`src/rtl/demux.sv`:
```
// Registered 1-to-8 demultiplexer with idle-high outputs.
// The selected output carries the input data while enabled. Every other output,
// and every output while disabled or in reset, idles at all-ones. With a data
// width of 1 this acts as a gated 3-to-8 active-low decoder.
module demux #(
    parameter int unsigned DataWidth = 1
) (
    input  logic                 Clock,
    input  logic                 Reset_N,
    input  logic [2:0]           Select,
    input  logic                 Enable,
    input  logic [DataWidth-1:0] DIn,
    output logic [DataWidth-1:0] O0,
    output logic [DataWidth-1:0] O1,
    output logic [DataWidth-1:0] O2,
    output logic [DataWidth-1:0] O3,
    output logic [DataWidth-1:0] O4,
    output logic [DataWidth-1:0] O5,
    output logic [DataWidth-1:0] O6,
    output logic [DataWidth-1:0] O7
);

    localparam int unsigned NumOut = 8;

    logic [DataWidth-1:0] out_d [NumOut];
    logic [DataWidth-1:0] out_q [NumOut];

    // Next state: only the selected output takes the data; the rest go idle.
    // Each output is derived from the current inputs alone, so a select change
    // moves the data from the old output to the new one on the same edge.
    always_comb begin
        for (int k = 0; k < NumOut; k++) begin
            out_d[k] = {DataWidth{1'b1}};
            if (Enable && (Select == 3'(k))) begin
                out_d[k] = DIn;
            end
        end
    end

    // Output registers. Reset forces the idle value at once, and no state survives it.
    always_ff @(posedge Clock or negedge Reset_N) begin
        if (!Reset_N) begin
            for (int k = 0; k < NumOut; k++) begin
                out_q[k] <= {DataWidth{1'b1}};
            end
        end else begin
            for (int k = 0; k < NumOut; k++) begin
                out_q[k] <= out_d[k];
            end
        end
    end

    // The outputs come straight from the flops, so no input reaches them combinationally.
    assign O0 = out_q[0];
    assign O1 = out_q[1];
    assign O2 = out_q[2];
    assign O3 = out_q[3];
    assign O4 = out_q[4];
    assign O5 = out_q[5];
    assign O6 = out_q[6];
    assign O7 = out_q[7];

endmodule

```
`config.mk`:
```
export PLATFORM = ihp-sg13g2
export DESIGN_NAME = demux
export DESIGN_NICKNAME = d
export VERILOG_FILES = /design/src/rtl/demux.sv
export SDC_FILE = /design/constraint.sdc
export NUM_CORES = 1
export LEC_CHECK = 0
export BUFFER_PORTS_ARGS = -buffer_cell sg13g2_buf_4
export CAP_MARGIN = 10
export CELL_PAD_IN_SITES_DETAIL_PLACEMENT = 0
export CELL_PAD_IN_SITES_GLOBAL_PLACEMENT = 1
export CORE_AREA = 22 22 85 88
export CTS_CLUSTER_SIZE = 4
export DETAILED_ROUTE_END_ITERATION = 8
export DIE_AREA = 0 0 107 110
export PLACE_DENSITY_LB_ADDON = 0.1
export SYNTH_ARGS = -nofsm -noshare
export SYNTH_HDL_FRONTEND = slang
export SYNTH_SLANG_ARGS = --single-unit
```
`constraint.sdc`:
```
create_clock -name Clock -period 0.95 [get_ports Clock]
set_input_delay 0.19 -clock Clock [delete_from_list [all_inputs] [get_ports Clock]]
set_output_delay 0.19 -clock Clock [all_outputs]
set_load 0.03 [all_outputs]
```
==> metrics.csv, run 1 <==
stage,metric,value,unit
status,outcome,finished clean,
timing,RSZ-0062 raised after global routing,no,
floorplanning,die height,110,um
grt,largest net degree at the start of global routing,9,
synthesis,syn_nets,36,
final_layout,layout overhead on the synthesized area,41.2,%
critical_path,CP top delay family,flip-flops,
final_layout,antenna cells,0,
timing,worst hold margin,0.189,ns
clocking,clock sink count,8,
power,leakage power,205,nW
power,Tot Pwr,0.627,mW
final_layout,area of the multi-input gates,123,um2
job,maxcap violations,0,
final_layout,Layout Utilization,0.195,
placement,dpl cell area,762,um2
clocking,H-tree Lvls,1,
timing,slew margin rel.,0.925,
power,switching power total,0.0817,mW
power,PwrDens,794,mW/mm2
critical_path,"Slowest-stage cell, CP",dfrbpq_1,
grt,GRT Total Usage,0.0155,
timing,Setup TNS Final,0,ns
synthesis,Synth top cells by count,"8 x dfrbpq_1, 8 x inv_1, 3 x nand2b_1, 3 x nor2_1, 3 x nor3_1",
timing,Max Slew Vio Count,0,
clocking,post-CTS resize count,0,
synthesis,top-area cell type share of the netlist area,0.701,
power,internal power,0.545,mW
synthesis,leading area contributor after synthesis,dfrbpq_1,
synthesis,Synth Instances,29,
critical_path,Setup Crit Path Kind,reg2out,
power,Reg power frac,0.737,
final_layout,Register Area,392,um2
timing,max-fanout violation count,0,
final_layout,share of layout cells above drive strength 1,0.391,
drt,Detailed Routing Iterations Pass 1,2,
synthesis,syn avg cell area,19.3,um2
placement,DP HPWL,979,um
power,sw frac,0.130,
drt,DR WL/cell,24.2,um
drt,DR vias,225,
power,Clk network pwr share,0.193,
placement,IO Port Bufs,14,
final_layout,Final Instance Area,789,um2
drt,wire length on Metal2,472,um
critical_path,Worst Path Arrival,0.45,ns
synthesis,yosys warns,1,
critical_path,Critical Path End Type,primary output,
clocking,# Post-CTS Setup Buffers,0,
synthesis,Syn Std Cell Area,559,um2
synthesis,Synth area leaders,"dfrbpq_1 70%, inv_1 7.8%, nand2b_1 4.9%",
clocking,"Reg clk slew, reported paths",0.04,ns
drt,"wirelength, routed",1.11,mm
synthesis,synthesis-stage register bit count,8,
timing,Tightest Pin Transition,0.188,ns
drt,drt initial violations,5,
floorplanning,I/O Pins,15,
timing,Final period util,0.679,
power,Comb pwr share,0.070,
floorplanning,Core ar.,0.00404,mm2
final_layout,layout net count,55,
grt,first-pass GRT wire length,1.76,mm
clocking,clock root buffer,buf_2,
clocking,CTS tree,done,
critical_path,CP cell instances,inv_1 > buf_4,
grt,initial antenna violation count,0,
critical_path,CP startpoint kind,register,
grt,GR Overflow Total,0,
min_path,Hold WC Path Type,in2reg,
grt,vias in the first global route,267,
floorplanning,Initial Util,0.138,
synthesis,dominant register cell in the synthesized netlist,dfrbpq_1,
synthesis,post-synthesis sequential area ratio,0.701,
floorplanning,Tap Cells,0,
synthesis,Yosys cell types,9,
clocking,# hold bufs at CTS,0,
timing,Final Hold Vio Count,0,
drt,Metal3 wire length,641,um
final_layout,# fillers,298,
timing,final setup fails,0,
critical_path,crit-path max cell delay,0.17,ns
drt,Post-DRT Antenna Nets,0,
floorplanning,Die X,107,um
clocking,Max clock buf depth,2,
clocking,Inserted Clock Buffers,3,
critical_path,Crit path required time,0.76,ns
floorplanning,Die ar.,0.0118,mm2
drt,drt drc,0,
timing,Final min period,0.645,ns
drt,Metal4 WL post-DR,0,um
timing,maximum clock rate,1550,MHz
drt,via density per instance,4.89,
power,worst vdd ir,0.00254,V
critical_path,CP Max Fanout,1,
critical_path,"Buf+Inv Stages, Crit Path",2,
floorplanning,row cnt,17,
placement,Placer Congestion,0.502,
final cells by class:
type	instances	share of cell area
Multi-Input combinational cell	13	0.156
Inverter	8	0.0552
Sequential cell	8	0.497
Clock buffer	3	0.0345
Timing Repair Buffer	14	0.257
worst paths after layout:
kind | cells after the start | start | end
min in group asynchronous | 1 | Reset_N | O3
max in group asynchronous | 1 | Reset_N | O6
hold / removal | 2 | Select[0] | O4
setup / recovery | 2 | O6 | O6
power groups by stage:
| stage | registers, mW | logic, mW | clock network (mW) |
|---|---|---|---|
| floorplan | 0.467 | 0.0143 | 0 |
| global placement | 0.467 | 0.0437 | 0 |
| detailed placement | 0.467 | 0.0443 | 0 |
| CTS | 0.461 | 0.0445 | 0.126 |
| global route | 0.461 | 0.0482 | 0.140 |
| finish | 0.462 | 0.0440 | 0.121 |
per-stage QoR:
| step | std cells | worst slack, ns |
|---|---|---|
| 3_5_place_dp | 43 | 0.262 |
| 5_1_grt | 46 | 0.249 |
| 2_1_floorplan | 29 | 0.396 |
| 3_3_place_gp | 43 | 0.274 |
| 4_1_cts | 46 | 0.292 |
| 6_report | 46 | 0.305 |
cell families (layout without fill, tap and decap cells):
kind of cell           count (synthesis)  after routing  share of synthesized area
buffers and inverters                  8             25                     0.0779
and+or+nand+nor                       13             13                      0.221
DFF                                    8              8                      0.701
placed cells by master, fill, tap and decap left out:
cell type	synthesis	layout
buf_4	0	14
dfrbpq_1	8	8
inv_1	8	8
nor2_1	3	3
nand2b_1	3	3
nor3_1	3	3
buf_2	0	3
nand3b_1	1	1
nand2_1	1	1
nor3_2	1	1
nor4_1	1	1
per-layer routing:
layer   GRT usage  vias up  part of all wire
Metal4          0        0                 0
Metal3     0.0303        0              0.58
Metal5          0        -                 0
Metal2     0.0319       97              0.42
Metal1          -      128                 -
registers in the layout (all words and copies together), names as in the netlist:
register	count
O0	1
O6	1
O2	1
O5	1
O3	1
O4	1
O7	1
O1	1
Power figures use the tool's default switching activity.
==> inputs of run 2 (changes only) <==
--- a/config.mk
+++ b/config.mk
@@ -5,6 +5,7 @@
 export SDC_FILE = /design/constraint.sdc
 export NUM_CORES = 1
 export LEC_CHECK = 0
+export ABC_AREA = 1
 export BUFFER_PORTS_ARGS = -buffer_cell sg13g2_buf_4
 export CAP_MARGIN = 10
 export CELL_PAD_IN_SITES_DETAIL_PLACEMENT = 0
==> constraint.sdc (replaced) <==
create_clock -name Clock -period 0.8 [get_ports Clock]
set_input_delay 0.16 -clock Clock [delete_from_list [all_inputs] [get_ports Clock]]
set_output_delay 0.16 -clock Clock [all_outputs]
set_load 0.03 [all_outputs]
==> run 2 against run 1 <==
Sequential power up 19%. Flip-flop and latch count unchanged. Clock-buffer cell count unchanged. Total power increased by 21%. Worst setup slack worse by 0.12 ns. Core utilization increased by 0.67 points. Largest cell class unchanged.
==> metrics.csv, run 2 <==
stage,metric,value,unit
floorplanning,die height,110,um
grt,vias in the first global route,269,
floorplanning,I/O Pins,15,
final_layout,antenna cells,0,
drt,Detailed Routing Iterations Pass 1,3,
drt,via density per instance,4.60,
floorplanning,Die X,107,um
drt,DR vias,239,
final_layout,layout net count,61,
timing,Final min period,0.619,ns
placement,Inst Count DP,49,
drt,Metal3 wire length,666,um
synthesis,top-area cell type share of the netlist area,0.669,
power,Tot Pwr,0.756,mW
power,leakage power,202,nW
floorplanning,Die ar.,0.0118,mm2
timing,RSZ-0062 raised after global routing,no,
synthesis,yosys warns,1,
min_path,Hold WC Path Type,in2reg,
drt,drt drc,0,
critical_path,CP Max Fanout,1,
status,outcome,finished clean,
drt,highest metal used,Metal3,
final_layout,most frequent cells in the layout,"14 x buf_4, 12 x inv_1, 8 x dfrbpq_1",
timing,final setup fails,0,
final_layout,# fillers,307,
placement,Placer Congestion,0.483,
power,PwrDens,926,mW/mm2
job,maxcap violations,0,
synthesis,syn_nets,42,
synthesis,synthesis-stage register bit count,8,
synthesis,Syn Std Cell Area,586,um2
critical_path,Setup Crit Path Kind,reg2out,
clocking,Inserted Clock Buffers,3,
synthesis,leading area contributor after synthesis,dfrbpq_1,
critical_path,"Slowest-stage cell, CP",dfrbpq_1,
timing,maximum clock rate,1620,MHz
placement,IO Port Bufs,14,
floorplanning,row cnt,17,
min_path,Worst Hold Depth,3,
final_layout,layout overhead on the synthesized area,39.3,%
drt,Metal4 WL post-DR,0,um
timing,Final Hold Vio Count,0,
grt,GRT Total Usage,0.0143,
drt,drt initial violations,7,
timing,Tightest Pin Transition,0.161,ns
critical_path,Crit path required time,0.64,ns
drt,DR WL/cell,22.2,um
clocking,"Reg clk slew, reported paths",0.04,ns
clocking,post-CTS resize count,0,
timing,Setup TNS Final,0,ns
synthesis,Synth area leaders,"dfrbpq_1 67%, inv_1 11%, nor2b_1 11%",
synthesis,post-synthesis sequential area ratio,0.669,
clocking,CTS tree,done,
synthesis,Yosys cell types,7,
synthesis,top-count cell post-synth,inv_1,
critical_path,Worst Path Arrival,0.46,ns
critical_path,CP startpoint kind,register,
clocking,Max clock buf depth,2,
grt,largest net degree at the start of global routing,9,
timing,Max Slew Vio Count,0,
clocking,clock sink count,8,
clocking,H-tree Lvls,1,
critical_path,crit-path max cell delay,0.17,ns
floorplanning,Tap Cells,0,
final_layout,Final Non-Filler Cells,52,
synthesis,dominant register cell in the synthesized netlist,dfrbpq_1,
timing,Final period util,0.774,
clocking,# hold bufs at CTS,0,
final_layout,"commonest non-fill, non-tap cell in the layout",buf_4,
critical_path,CP cell instances,inv_1 > buf_4,
floorplanning,Initial Util,0.145,
clocking,clock root buffer,buf_2,
timing,max-fanout violation count,0,
drt,Post-DRT Antenna Nets,0,
grt,initial antenna violation count,0,
synthesis,Synth top cells by count,"12 x inv_1, 8 x dfrbpq_1, 7 x nor2b_1, 4 x nor2_1, 2 x nand3_1",
critical_path,Critical Path End Type,primary output,
final_layout,share of layout cells above drive strength 1,0.346,
clocking,# Post-CTS Setup Buffers,0,
grt,first-pass GRT wire length,1.63,mm
timing,worst hold margin,0.195,ns
placement,DP HPWL,1.01,mm
floorplanning,Core ar.,0.00404,mm2
drt,wire length on Metal2,486,um
timing,slew margin rel.,0.936,
grt,GR Overflow Total,0,
synthesis,syn avg cell area,16.7,um2
drt,"wirelength, routed",1.15,mm
power,worst vdd ir,0.00329,V
synthesis,Synth Instances,35,
## run 2: cells by family (layout without fill, tap and decap cells)
kind of cell / after synthesis / count (layout) / synth area share
buf+inv: 13 / 30 / 0.130
flops: 8 / 8 / 0.669
simple gates: 14 / 14 / 0.201
## run 2: stage by stage
step | utilization | worst slack, ns | cell area, um2
2_1_floorplan | - | 0.321 | 586
3_3_place_gp | 0.195 | 0.155 | 789
3_5_place_dp | 0.195 | 0.167 | 789
4_1_cts | 0.202 | 0.175 | 816
5_1_grt | 0.202 | 0.143 | 816
6_report | 0.202 | 0.181 | 816
## run 2: area by class of cell
type	instances	area (um2)	area share
clock buffers	3	27.2	0.0333
inverters	13	76.2	0.0933
multi-input cells	14	118	0.144
repair buffers	14	203	0.249
flip-flops and latches	8	392	0.480
## run 2: routing by layer
metal	up-vias	GRT usage
Metal2	103	0.0286
Metal5	-	0
Metal4	0	0
Metal3	0	0.0283
Metal1	136	-
## run 2: worst max-delay path, delay by kind of cell, from the launching register on
family | cells | cell delay, ns
flops | 1 | 0.17
buf+inv | 2 | 0.14
## run 2: report_power, final
part / internal, mW / total [mW] / switching [mW]
clock: 0.0739 / 0.151 / 0.0773
sequential: 0.547 / 0.548 / 0.000820
combinational: 0.0306 / 0.0570 / 0.0264
## run 2: worst paths after layout
kind                            from  to  slack (ns)
min                        Select[1]  O7        0.20
max                               O7  O7        0.18
min in group asynchronous    Reset_N  O4        0.23
max in group asynchronous    Reset_N  O6        0.55
